## config.mk

```make
export PLATFORM = asap7
export DESIGN_NAME = frame_write_sequencer
export DESIGN_NICKNAME = d
export VERILOG_FILES = /design/src/rtl/gb_gfx_pkg.sv /design/src/rtl/bitmap_raster_counter.sv /design/src/rtl/frame_write_sequencer.sv
export SDC_FILE = /design/constraint.sdc
export NUM_CORES = 1
export LEC_CHECK = 0
export ABC_CLOCK_PERIOD_IN_PS = 550
export CAP_MARGIN = 20
export CORE_ASPECT_RATIO = 0.9
export CORE_MARGIN = 1.5
export CORE_UTILIZATION = 57
export CORNER = TC
export CTS_CLUSTER_DIAMETER = 40
export DETAILED_ROUTE_END_ITERATION = 10
export DONT_BUFFER_PORTS = 1
export GPL_TIMING_DRIVEN = 0
export PLACE_DENSITY = 0.82
export SKIP_CTS_REPAIR_TIMING = 1
export SKIP_LAST_GASP = 1
export SLEW_MARGIN = 25
export SYNTH_ARGS = -nofsm -noshare
export SYNTH_HDL_FRONTEND = slang
export SYNTH_SLANG_ARGS = --single-unit
export TNS_END_PERCENT = 10
```

## constraint.sdc

```tcl
# times in ps, capacitances in fF
create_clock -name clk -period 550 [get_ports clk]
set_input_delay 110 -clock clk [delete_from_list [all_inputs] [get_ports clk]]
set_output_delay 110 -clock clk [all_outputs]
set_load 3 [all_outputs]
```

## src/rtl/gb_gfx_pkg.sv

```systemverilog
// Shared types and defaults for the bitmap graphics write path.
// Holds the default raster size, the shade type and the sequencer state encoding.
package gb_gfx_pkg;

  localparam int H_RES_DEF = 160;
  localparam int V_RES_DEF = 120;

  typedef logic [1:0] shade_t;

  typedef enum logic [1:0] {
    IDLE,
    CLEAR,
    SWAP
  } fws_state_t;

  // True when (x, y) lies inside the drawable area.
  function automatic logic in_frame(input logic [7:0] x, input logic [7:0] y,
                                    input int h_res, input int v_res);
    return (32'(x) < 32'(h_res)) && (32'(y) < 32'(v_res));
  endfunction

endpackage

```

## src/rtl/bitmap_raster_counter.sv

```systemverilog
// Raster-order x/y address generator used by the clear engine.
// start rewinds to (0,0); step advances x, wrapping into the next row at H_RES-1.
module bitmap_raster_counter #(
  parameter int H_RES = 160,
  parameter int V_RES = 120
) (
  input  logic       clk,
  input  logic       reset_n,
  input  logic       start,
  input  logic       step,
  output logic [7:0] x,
  output logic [7:0] y,
  output logic       last
);

  logic x_at_end;
  logic y_at_end;

  assign x_at_end = (x == 8'(H_RES - 1));
  assign y_at_end = (y == 8'(V_RES - 1));
  assign last     = x_at_end && y_at_end;

  always_ff @(posedge clk or negedge reset_n) begin
    if (!reset_n) begin
      x <= 8'd0;
      y <= 8'd0;
    end else if (start) begin
      x <= 8'd0;
      y <= 8'd0;
    end else if (step) begin
      if (x_at_end) begin
        x <= 8'd0;
        y <= y_at_end ? 8'd0 : y + 8'd1;
      end else begin
        x <= x + 8'd1;
      end
    end
  end

endmodule

```

## src/rtl/frame_write_sequencer.sv

```systemverilog
// Write-port sequencer for the double-buffered bitmap: streams PPU pixels, runs the
// clear engine, and handshakes buffer swaps with the display back end.
module frame_write_sequencer
  import gb_gfx_pkg::*;
#(
  parameter int          H_RES        = H_RES_DEF,
  parameter int          V_RES        = V_RES_DEF,
  parameter shade_t      CLEAR_COLOR  = 2'b00,
  parameter bit          AUTO_CLEAR   = 1'b1,
  parameter int unsigned SWAP_TIMEOUT = 1000000
) (
  input  logic        clk,
  input  logic        reset_n,
  input  logic        pix_valid,
  output logic        pix_ready,
  input  logic [7:0]  pix_x,
  input  logic [7:0]  pix_y,
  input  logic [1:0]  pix_color,
  input  logic        frame_done,
  input  logic        clear_req,
  output logic [7:0]  bm_x,
  output logic [7:0]  bm_y,
  output logic [1:0]  bm_color,
  output logic        bm_wr_en,
  output logic        bm_swap,
  input  logic        bm_swapped,
  output logic        busy,
  output logic [15:0] frame_count,
  output logic        swap_err
);

  logic        rst_meta;
  logic        rst_int_n;
  fws_state_t  state;
  fws_state_t  next_state;
  logic        clear_pend;
  logic        done_pend;
  logic [31:0] timer;
  logic        ras_start;
  logic        ras_step;
  logic        ras_last;
  logic [7:0]  ras_x;
  logic [7:0]  ras_y;
  logic        pix_accept;
  logic        swap_ack;
  logic        swap_timeout;

  // Reset asserts immediately but releases two clocks later, in step with clk.
  always_ff @(posedge clk or negedge reset_n) begin
    if (!reset_n) begin
      rst_meta  <= 1'b0;
      rst_int_n <= 1'b0;
    end else begin
      rst_meta  <= 1'b1;
      rst_int_n <= rst_meta;
    end
  end

  bitmap_raster_counter #(
    .H_RES(H_RES),
    .V_RES(V_RES)
  ) u_raster (
    .clk    (clk),
    .reset_n(rst_int_n),
    .start  (ras_start),
    .step   (ras_step),
    .x      (ras_x),
    .y      (ras_y),
    .last   (ras_last)
  );

  assign pix_ready    = rst_int_n && (state == IDLE) && !clear_pend && !done_pend;
  assign busy         = rst_int_n && ((state != IDLE) || clear_pend || done_pend);
  assign pix_accept   = pix_valid && pix_ready;
  assign swap_ack     = (state == SWAP) && bm_swapped;
  assign swap_timeout = (state == SWAP) && !bm_swapped && (SWAP_TIMEOUT != 0) &&
                        (timer == 32'(SWAP_TIMEOUT - 1));

  always_ff @(posedge clk or negedge rst_int_n) begin
    if (!rst_int_n) begin
      state <= IDLE;
    end else begin
      state <= next_state;
    end
  end

  always_comb begin
    next_state = state;
    ras_step   = 1'b0;
    ras_start  = 1'b0;
    case (state)
      IDLE: begin
        if (clear_pend) begin
          next_state = CLEAR;
        end else if (done_pend) begin
          next_state = SWAP;
        end
      end
      CLEAR: begin
        ras_step = 1'b1;
        if (ras_last) begin
          next_state = IDLE;
        end
      end
      SWAP: begin
        if (swap_ack) begin
          next_state = AUTO_CLEAR ? CLEAR : IDLE;
        end else if (swap_timeout) begin
          next_state = IDLE;
        end
      end
      default: next_state = IDLE;
    endcase
    ras_start = (next_state == CLEAR) && (state != CLEAR);
  end

  // A pulse arriving in the same cycle a request is serviced keeps the flag set.
  always_ff @(posedge clk or negedge rst_int_n) begin
    if (!rst_int_n) begin
      clear_pend <= 1'b0;
      done_pend  <= 1'b0;
      timer      <= 32'd0;
    end else begin
      if (clear_req) begin
        clear_pend <= 1'b1;
      end else if ((state == IDLE) && clear_pend) begin
        clear_pend <= 1'b0;
      end
      if (frame_done) begin
        done_pend <= 1'b1;
      end else if (swap_ack || swap_timeout) begin
        done_pend <= 1'b0;
      end
      timer <= (state == SWAP) ? timer + 32'd1 : 32'd0;
    end
  end

  always_ff @(posedge clk or negedge rst_int_n) begin
    if (!rst_int_n) begin
      bm_x        <= 8'd0;
      bm_y        <= 8'd0;
      bm_color    <= 2'b00;
      bm_wr_en    <= 1'b0;
      bm_swap     <= 1'b0;
      frame_count <= 16'd0;
      swap_err    <= 1'b0;
    end else begin
      bm_wr_en <= 1'b0;
      if (pix_accept) begin
        bm_x     <= pix_x;
        bm_y     <= pix_y;
        bm_color <= pix_color;
        bm_wr_en <= in_frame(pix_x, pix_y, H_RES, V_RES);
      end else if (state == CLEAR) begin
        bm_x     <= ras_x;
        bm_y     <= ras_y;
        bm_color <= CLEAR_COLOR;
        bm_wr_en <= 1'b1;
      end
      // bm_swap tracks the SWAP state exactly, so it drops on the ack or timeout edge.
      if ((state == IDLE) && (next_state == SWAP)) begin
        bm_swap <= 1'b1;
      end else if (swap_ack || swap_timeout) begin
        bm_swap <= 1'b0;
      end
      if (swap_ack) begin
        frame_count <= frame_count + 16'd1;
      end
      if (swap_timeout) begin
        swap_err <= 1'b1;
      end
    end
  end

endmodule

```

# After elaboration in Yosys (flattened, before gate mapping)
# Index checks and enable logic that the tools add are counted.
# word_totals
regBits,91
in_bits,24
output_inout_bits,39
wordCells,84
# op_classes
add_sub_neg,4
magnitude_cmp,2
eq_ne,8
mux,27
n_reduce_logical,28
# ops
cell,n
$mux W8,11
$add A32 B1 Y32 const B,1
$eq A32 B20 Y1 const B,1
$mux W32,1
$add A16 B1 Y16 const B,1
$add A8 B1 Y8 const B,2
$mux W2,7
$reduce_bool A2 Y1,7
$logic_and A1 B1 Y1,13
$eq A8 B7 Y1 const B,1
$eq A8 B8 Y1 const B,1
$lt A8 B7 Y1 const B,1
$lt A8 B8 Y1 const B,1
$mux W1,7
$pmux W2 S3,1
$eq A2 B1 Y1 const B,2
$eq A2 B2 Y1 const B,2
$logic_not A1 Y1,3
$logic_or A1 B1 Y1,3
$logic_not A2 Y1,1
$ne A2 B1 Y1 const B,1
$reduce_and A2 Y1,1

# Logic depth before layout (Yosys ltp)
# Gate-level depths: netlist of run 1.
# logic_depth
depth_word,10
ltp_mapped,8

# Hierarchy
# A second synthesis of run 1 with hierarchy kept.
# unflattened
hier_cells,448
area_unflattened_um2,67.782
# modules_own_cells
mod,n_inst,cells_each,area_per_inst_um2,seq_area_each_um2
frame_write_sequencer,1,342,53.217,28.431
bitmap_raster_counter,1,106,14.565,6.065

# Worst setup path before layout of run 1
# OpenSTA, ideal clock, no wires.
# synth_timing
path_type,register to register
from,register rst_int_n
to,register bm_x[1]
setup_ps,8.7
t_arrival_ps,544.8
required_ps,541.3
slack_ps,-3.5
path_stages_with_launch,8
path_buffers,2
synth_period_minus_slack_ps,553.5
cell_sequence,DFFASRHQNx1 INVx1 AND3x1 BUFx2 AO21x1 BUFx2 NOR2x1 AO221x1
# synth_between
elab_chain_cells,5
# synth_rtl
element,line,rtl
"start, declared",frame_write_sequencer.sv:33,logic rst_int_n;
"start signal, assigned",frame_write_sequencer.sv:55,rst_int_n <= rst_meta;
$logic_and A1 B1 Y1 * (3 in a row),frame_write_sequencer.sv:72,assign pix_ready = rst_int_n && (state == IDLE) && !clear_pend && !done_pend;
named net pix_ready,frame_write_sequencer.sv:15,"output logic pix_ready,"
$logic_and A1 B1 Y1 *,frame_write_sequencer.sv:74,assign pix_accept = pix_valid && pix_ready;
$mux W8 or $reduce_bool A2 Y1 (tied branches),n/a,
"end signal, assigned",frame_write_sequencer.sv:150,bm_x <= pix_x;
"end signal, assigned",frame_write_sequencer.sv:155,bm_x <= ras_x;
"end, declared",frame_write_sequencer.sv:21,"output logic [7:0] bm_x,"
# The timed path passes the listed nets; every way through them passes the cells marked *.
# A chain may end at the register's enable or synchronous reset.

# Worst setup path in the final report of run 1
# layout_timing
from,register rst_int_n
to,output pix_ready
# layout_between
elab_chain_cells,3
# layout_rtl
element,line
$logic_and A1 B1 Y1 (3 in a row),frame_write_sequencer.sv:72
"end, declared",frame_write_sequencer.sv:15
# No other way between the ends.

==> impl_metrics.yaml, run 1 <==
pwr:
  leakage_nw: 51.9
  switching_share_pct: 30.0
  power.total_uw: 254
  vdd_ir_drop_max_v: 0.00280
  combPwrFrac_pct: 6.5
  p_seq_share_pct: 49.1
  powerDensity_nw_per_um2: 3430
  internal_power_uw: 178
  p_switching_uw: 76.4
  clkPwrFrac_pct: 44.5
global_routing:
  use_m2_pct: 17.1
  grt_use_m4_pct: 3.03
  grt_pass1_vias: 3852
  grtUsageTotal_pct: 7.64
  use_m3_pct: 14.4
  grt_max_degree: 37
  overflow: 0
  globalRoute.busiestLayer: "M2"
  grt_pass1_wl_microns: 1900
synth:
  ys_types: 30
  ys.flop_type: "DFFASRHQNx1"
  ys_ff_latch: 91
  synthCells: 434
  synth_comb_area_leader: "simple AND/OR/NAND/NOR gates"
  syn_avg_cell_area_sq_um: 0.151
  async_reset_ff_share_pct: 100
  synth_fa_ha_area_share_pct: 0
  synthSimpleGateAreaFrac_pct: 25.4
  synthXorXnorAreaFrac_pct: 6.61
  synthesis.area_sq_um: 65.7
  yosysSeqAreaShare_pct: 52.5
  yosysWarningCount: 1
  synth_compound_area_share_pct: 9.48
clocking:
  cts_tree: "built"
  h-tree-depth: 3
  cts.path.max_buffers: 2
  cts-root-buf: "BUFx4"
  cts.sinks: 91
  path_clk_slew_ps: 26
  cts_made_buffers: 9
  clk_latency_ps: 65
timing:
  worstMarginPinSlew_ps: 92.7
  fin_skew_ps: 4.36
  hold_viol: 0
  fin_crit_sh_pct: 73.7
  setup_ws_ps: 145
  fmax_mhz: 2470
  period_needed_ps: 405
  finalSetupViolations: 0
  slew_headroom_pct: 71.0
  tns_ps: 0
  drv_slew: 0
  rsz0062_at_grt: "false"
placement:
  io_buffers: 0
  hpwl_microns: 913
  placedCellCount: 601
  place_ws_ps: 187
  routabilityCongestion: 0.531
route:
  vias_per_cell: 6.95
  wire_per_inst_microns: 1.92
  dr_total_vias: 4288
  drc: 0
  totalWireLength_microns: 1180
  final_antenna_net_count: 0
  dr.pass1.iters: 4
  drt_iter0_drc: 102
floorplan:
  die_w_microns: 14.3
  dieArea_sq_um: 189
  row_count: 37
  initial_core_util_pct: 58.3
  ios: 63
  core_sq_um: 113
  die_h_microns: 13.2
status:
  status: "completed"
final_layout:
  area_growth_pct: 12.9
  nets: 562
  layout_common_cells: "92 x TIEHIx1, 91 x DFFASRHQNx1, 65 x INVx1"
  n_antenna_cell: 0
  layout_commonest_cell: "TIEHIx1"
  drive_above_1_share_pct: 19.7
  finalNonFillerCells: 617
setup_path:
  end_kind: "output pin"
  crit_required_ps: 440
  critPathArrivalTime_ps: 295
  startpoint_type: "register"
  worst-setup-path-type: "reg2out"
  critPathMaxFanout: 29
run:
  drv_cap: 0
min_path:
  hold_path_class: "in2async"
==> metrics by stage <==
step | utilization (%) | hold WS (ps) | area [sq um]
final | 65.8 | 18.2 | 74.2
after detailed placement | 64.3 | 47.5 | 72.5
after global routing | 65.8 | 13.4 | 74.2
after CTS | 65.8 | 16.6 | 74.2
after global placement | 63.7 | 47.3 | 71.9
after floorplan | - | 46.6 | 69.7
==> synthesized netlist by cell type (5+ instances only) <==
master / count / share of area (%)
DFFASRHQNx1: 91 / 53
INVx1: 66 / 4.4
AND3x1: 35 / 4.7
OR3x1: 34 / 4.5
NAND2x1: 26 / 3.5
AND2x2: 21 / 2.8
AO21x1: 19 / 2.5
NOR2x1: 18 / 2.4
OR2x2: 17 / 2.3
XNOR2x2: 17 / 4.2
BUFx2: 12 / 1.3
AO221x1: 11 / 2.4
OR4x1: 11 / 1.7
AND4x1: 10 / 1.6
XOR2x2: 9 / 2.2
OAI21x1: 7 / 1.2
AOI211x1: 6 / 1.6
OA21x2: 5 / 0.78
OR5x1: 5 / 0.89
==> metal layers <==
layer / wire, microns / up-vias
M7: 0 / -
M6: 0 / 0
M1: - / 1564
M4: 131 / 54
M5: 58 / 0
M3: 561 / 281
M2: 433 / 2389
==> power by group through the flow <==
stage,registers [mW],logic (mW),clock network (mW)
2_1_floorplan,0.129,0.0136,0
3_3_place_gp,0.129,0.0147,0
3_5_place_dp,0.129,0.0164,0
4_1_cts,0.125,0.0164,0.114
5_1_grt,0.125,0.0176,0.119
6_report,0.125,0.0165,0.113
==> state kept, by name, indices dropped and copies added, names as in the netlist <==
signal / cells
bm_wr_en: 1
rst_int_n: 1
state: 2
rst_meta: 1
bm_x: 8
u_raster.y: 8
frame_count: 16
bm_color: 2
swap_err: 1
done_pend: 1
bm_swap: 1
clear_pend: 1
bm_y: 8
timer: 32
u_raster.x: 8
==> final timing paths <==
kind | to | slack (ps) | depth (start not counted) | startpoint
setup / recovery | pix_ready | 145 | 4 | rst_int_n
hold / removal | rst_meta | 18 | 0 | reset_n
setup reg to reg | timer[25] | 180 | 7 | timer[1]
hold reg to reg | rst_int_n | 44 | 1 | rst_meta
max in group asynchronous | frame_count[8] | 358 | 3 | rst_int_n
min in group clk | done_pend | 43 | 1 | frame_done
==> area by class of cell <==
class | count | area (sq um)
clock buffer | 15 | 1.59
clock inverter | 1 | 0.0729
inverter | 66 | 2.92
tap | 74 | 2.16
fill | 557 | 38.6
multi-input combinational | 263 | 27.3
buffer | 13 | 1.02
timing repair buffer | 2 | 0.642
sequential | 91 | 34.5
tie | 92 | 4.02
==> critical path: stages (launching register included) <==
cell	delay [ps]
DFFASRHQNx1	76
INVx3	52
BUFx16f	42
AND3x1	27
BUFx2	27
==> cells by family after synthesis <==
group	count (synthesis)
AOI/OAI and AO/OA	53
other	1
DFF	91
and+or+nand+nor	183
xor gates and xnor gates	27
buffers and inverters	79
Power figures use the tool's default switching activity.
==> run 2: changes to the inputs <==
Settings changed: ABC_CLOCK_PERIOD_IN_PS 550 to 325.
Clock period 550 ps to 325 ps, I/O delays scaled along.
==> run 2 against run 1 <==
The run now ends with setup timing unresolved. Cell count up 4.9%. Clock-buffer cell count did not move. Sequential cell count did not move. Hold slack got worse by 14 ps. Worst setup slack worse by 160 ps. Sequential power grew 69%. First-iteration DRC count is 24% lower. Combinational power grew 82%. Power up 71%. Die area stayed put. Highest routed layer unchanged.
==> impl_metrics.yaml, run 2 (synthesis gave the netlist of run 1 again) <==
status:
  status: "finished, violations left"
  violations: "setup timing"
pwr:
  leakage_nw: 55.7
  clkPwrFrac_pct: 44.5
  vdd_ir_drop_max_v: 0.00432
  p_seq_share_pct: 48.5
  internal_power_uw: 307
  combPwrFrac_pct: 6.9
  switching_share_pct: 29.4
  p_switching_uw: 128
  powerDensity_nw_per_um2: 5690
timing:
  rsz0062_at_grt: "true"
  finalSetupViolations: 8
  worstMarginPinSlew_ps: 99.5
  hold_viol: 0
  setup_ws_ps: -18.9
  fmax_mhz: 2910
  slew_headroom_pct: 68.9
  drv_slew: 0
  tns_ps: -69.4
  fin_skew_ps: 4.62
  fin_crit_sh_pct: 106
  period_needed_ps: 344
route:
  totalWireLength_microns: 1220
  vias_per_cell: 6.90
  drc: 0
  drt_iter0_drc: 78
  dr.pass1.iters: 4
  final_antenna_net_count: 0
  dr_total_vias: 4462
  wire_per_inst_microns: 1.89
final_layout:
  drive_above_1_share_pct: 24.1
  top_regs: "timer: 32 flops, frame_count: 16 flops"
  area_growth_pct: 16.2
  top_register: "timer"
  layout_commonest_cell: "TIEHIx1"
  largest_register_ffs: 32
  fin_area_sq_um: 76.4
  layout_common_cells: "92 x TIEHIx1, 91 x DFFASRHQNx1, 64 x INVx1"
  final_core_util_pct: 67.7
  nFillCells: 540
  n_antenna_cell: 0
  nets: 592
  ff_latch_area_sq_um: 34.5
  finalNonFillerCells: 647
  multi_input_area_sq_um: 27.3
floorplan:
  initial_core_util_pct: 58.3
  core_sq_um: 113
  row_count: 37
  dieArea_sq_um: 189
  die_h_microns: 13.2
  die_w_microns: 14.3
  ios: 63
clocking:
  cts.sinks: 91
  h-tree-depth: 3
  clk_latency_ps: 64
  cts.path.max_buffers: 2
  cts-root-buf: "BUFx4"
  cts_tree: "built"
  cts_made_buffers: 9
  path_clk_slew_ps: 26
global_routing:
  grt_pass1_wl_microns: 1900
  overflow: 0
  grtUsageTotal_pct: 7.58
  grt_max_degree: 91
  grt_pass1_vias: 3912
setup_path:
  startpoint_type: "register"
  slowest_stage: "OR5x2"
  end_kind: "register"
  reg2regPathDepth: 6
  regToRegStartpoint: "timer[3]"
  rrSetupSlack_ps: -19
  crit_top_cell: "OR3x1"
  worst-setup-path-type: "reg2reg"
  r2r_end: "timer[31]"
  crit_required_ps: 372
  worstPathCellList: "OR5x2 -> OR4x2 -> OR3x1 -> OR3x1 -> XOR2x2 -> AND2x2"
  critPathMaxFanout: 6
  critPathArrivalTime_ps: 391
  max_stage_delay_ps: 69
min_path:
  min_from: "pix_x[5]"
  hold_path_class: "in2reg"
  min_to: "bm_x[5]"
  min_path_cells: 1
placement:
  routabilityCongestion: 0.530
  placedInstanceArea_sq_um: 71.9
  io_buffers: 0
  placedCellCount: 599
  hpwl_microns: 885
  place_ws_ps: -33.9
run:
  drv_cap: 0
-- run 2: changes by cell type in the layout (fill, tap and decap cells not counted), sizes merged --
| cell | before | now |
|---|---|---|
| INV | 67 | 68 |
| BUF | 30 | 59 |
-- run 2: worst max-delay path, delay by kind of cell (launching register included) --
family / cells / cell delay (ps)
DFF: 1 / 65
and+or+nand+nor: 5 / 225
xor gates and xnor gates: 1 / 36
-- run 2: final cells by class --
class                      instances  area share (%)
tap                               74            2.83
multi-input combinational        263            35.8
buffer                            12            1.16
tie                               92            5.27
timing repair inverter             1           0.115
sequential                        91            45.2
clock inverter                     1          0.0955
clock buffer                      15            2.18
inverter                          66            3.93
timing repair buffer              32            3.44
-- run 2: worst max-delay path by stage --
stage,slack (ps),end,cells after the start,start
3_5_place_dp,-34,timer[31],6,timer[1]
3_3_place_gp,-33,timer[31],6,timer[1]
5_1_grt,-24,timer[31],6,timer[3]
2_1_floorplan,-20,timer[25],7,timer[1]
4_1_cts,-40,timer[31],6,timer[1]
6_report,-19,timer[31],6,timer[3]
-- run 2: through the flow --
| step | hold WS [ps] | power, mW |
|---|---|---|
| 5_1_grt | 1.39 | 0.447 |
| 6_report | 4.50 | 0.434 |
| 2_1_floorplan | 43.8 | 0.241 |
| 4_1_cts | -27.4 | 0.431 |
| 3_5_place_dp | 43.9 | 0.243 |
| 3_3_place_gp | 43.9 | 0.243 |
-- run 2: power groups by stage --
| stage | clock [mW] | combinational, mW | sequential [mW] |
|---|---|---|---|
| floorplan | 0 | 0.0230 | 0.218 |
| global placement | 0 | 0.0249 | 0.218 |
| detailed placement | 0 | 0.0251 | 0.218 |
| CTS | 0.195 | 0.0252 | 0.212 |
| global route | 0.204 | 0.0323 | 0.211 |
| finish | 0.193 | 0.0301 | 0.211 |
-- run 2: routing by layer --
| layer | routed length (microns) | GRT usage (%) | part of all wire [%] |
|---|---|---|---|
| M2 | 432 | 17.0 | 35 |
| M3 | 593 | 15.0 | 49 |
| M4 | 143 | 2.20 | 12 |
| M5 | 52 | 3.00 | 4.3 |
| M6 | 0 | 0 | 0 |
| M7 | 0 | 0 | 0 |
==> run 3: changes to the inputs <==
==> constraint.sdc (replaced) <==
# times in ps, capacitances in fF
create_clock -name clk -period 325 [get_ports clk]
set_input_delay 32.5 -clock clk [delete_from_list [all_inputs] [get_ports clk]]
set_output_delay 32.5 -clock clk [all_outputs]
set_load 3 [all_outputs]
==> run 3 against run 2 <==
The flow still finishes with violations (setup timing). Design area up 3.7%. Global-route usage unchanged. Via count up 4.9%. Utilization up 2.5 points. Worst setup slack better by 0.36 ps. Sequential cell count unchanged. Critical path type unchanged. Highest routed layer unchanged.
==> impl_metrics.yaml, run 3 (synthesis gave the netlist of run 1 again) <==
timing:
  hold_viol: 0
  period_needed_ps: 344
  finalSetupViolations: 8
  fin_crit_sh_pct: 106
  fin_skew_ps: 4.58
  fmax_mhz: 2910
  setup_ws_ps: -18.5
  worstMarginPinSlew_ps: 103
  slew_headroom_pct: 67.9
  drv_slew: 0
  whs_ps: 3.28
  rsz0062_at_grt: "true"
final_layout:
  layout_commonest_cell: "TIEHIx1"
  top_register: "timer"
  nets: 631
  nFillCells: 501
  drive_above_1_share_pct: 28.9
  area_growth_pct: 20.6
  largest_register_ffs: 32
  top_regs: "timer: 32 flops, frame_count: 16 flops"
  layout_common_cells: "92 x TIEHIx1, 91 x DFFASRHQNx1, 65 x BUFx2"
  n_antenna_cell: 0
route:
  drt_iter0_drc: 72
  vias_per_cell: 6.83
  wl_m2_microns: 439
  drc: 0
  wl_m3_microns: 634
  totalWireLength_microns: 1280
  dr.pass1.iters: 4
  final_antenna_net_count: 0
  dr_total_vias: 4682
  wire_per_inst_microns: 1.86
  dr_wl_m4_microns: 153
placement:
  hpwl_microns: 885
  io_buffers: 0
  place_ws_ps: -33.9
  routabilityCongestion: 0.530
global_routing:
  use_m2_pct: 17.0
  grt_use_m4_pct: 2.20
  grt_pass1_vias: 3912
  grt_pass1_wl_microns: 1900
  use_m3_pct: 15.0
  overflow: 0
  grtUsageTotal_pct: 7.58
  globalRoute.busiestLayer: "M2"
  grt_max_degree: 91
clocking:
  h-tree-depth: 3
  clk_latency_ps: 64
  cts-root-buf: "BUFx4"
  cts.path.max_buffers: 2
  cts_made_buffers: 9
  path_clk_slew_ps: 26
  cts_tree: "built"
  cts.sinks: 91
min_path:
  hold_path_class: "in2reg"
pwr:
  vdd_ir_drop_max_v: 0.00447
  switching_share_pct: 29.5
  clkPwrFrac_pct: 43.8
  leakage_nw: 58.5
  internal_power_uw: 312
  powerDensity_nw_per_um2: 5590
  p_switching_uw: 131
  combPwrFrac_pct: 8.6
  p_seq_share_pct: 47.6
setup_path:
  crit_required_ps: 372
  worst-setup-path-type: "reg2reg"
  startpoint_type: "register"
  critPathArrivalTime_ps: 391
  critPathMaxFanout: 6
  end_kind: "register"
floorplan:
  row_count: 37
  ios: 63
  core_sq_um: 113
  dieArea_sq_um: 189
  die_h_microns: 13.2
  die_w_microns: 14.3
  initial_core_util_pct: 58.3
run:
  drv_cap: 0
status:
  status: "finished, violations left"
  violations: "setup timing"
run 3: per-layer routing:
layer,share of wire (%),up-vias
M3,50,368
M1,-,1701
M2,34,2556
M6,0,0
M5,3.8,0
M4,12,57
M7,0,-
run 3: area by class of cell:
type                       instances  area (sq um)  area share (%)
timing repair buffer              71          5.47            6.90
clock inverter                     1        0.0729          0.0920
inverter                          66          3.00            3.79
tap                               74          2.16            2.72
multi-input combinational        263          27.3            34.5
timing repair inverter             1        0.0875           0.110
tie                               92          4.02            5.08
clock buffer                      15          1.66            2.10
sequential                        91          34.5            43.6
buffer                            12         0.889            1.12
run 3: metrics by stage:
stage	util [%]	setup TNS, ps	power [mW]	instances	instance area, sq um
finish	70.2	-69.8	0.443	686	79.2
global route	70.2	-135	0.456	686	79.2
CTS	65.3	-837	0.431	615	73.6
detailed placement	63.8	-707	0.243	599	71.9
global placement	63.8	-657	0.243	599	71.9
floorplan	-	-86.4	0.241	525	69.8
run 3: worst max-delay path, cell delays in order, from the launching register on:
cell         delay [ps]
DFFASRHQNx1          65
OR5x2                69
OR4x2                59
OR3x1                41
OR3x1                37
XOR2x2               35
AND2x2               19
run 3: final timing paths:
kind	startpoint	endpoint	slack, ps	depth (start not counted)
worst max register to register	timer[3]	timer[31]	-19	6
min in group asynchronous	reset_n	rst_int_n	15	5
max in group asynchronous	rst_int_n	frame_count[10]	182	3
worst min register to register	rst_meta	rst_int_n	46	1
worst max-delay path	timer[3]	timer[31]	-19	6
worst min-delay path	bm_swapped	state[1]	3	3
run 3: power by group through the flow:
stage | clock network, mW | logic, mW | registers, mW
floorplan | 0 | 0.0230 | 0.218
global placement | 0 | 0.0249 | 0.218
detailed placement | 0 | 0.0251 | 0.218
CTS | 0.195 | 0.0252 | 0.212
global route | 0.204 | 0.0405 | 0.211
finish | 0.194 | 0.0381 | 0.211
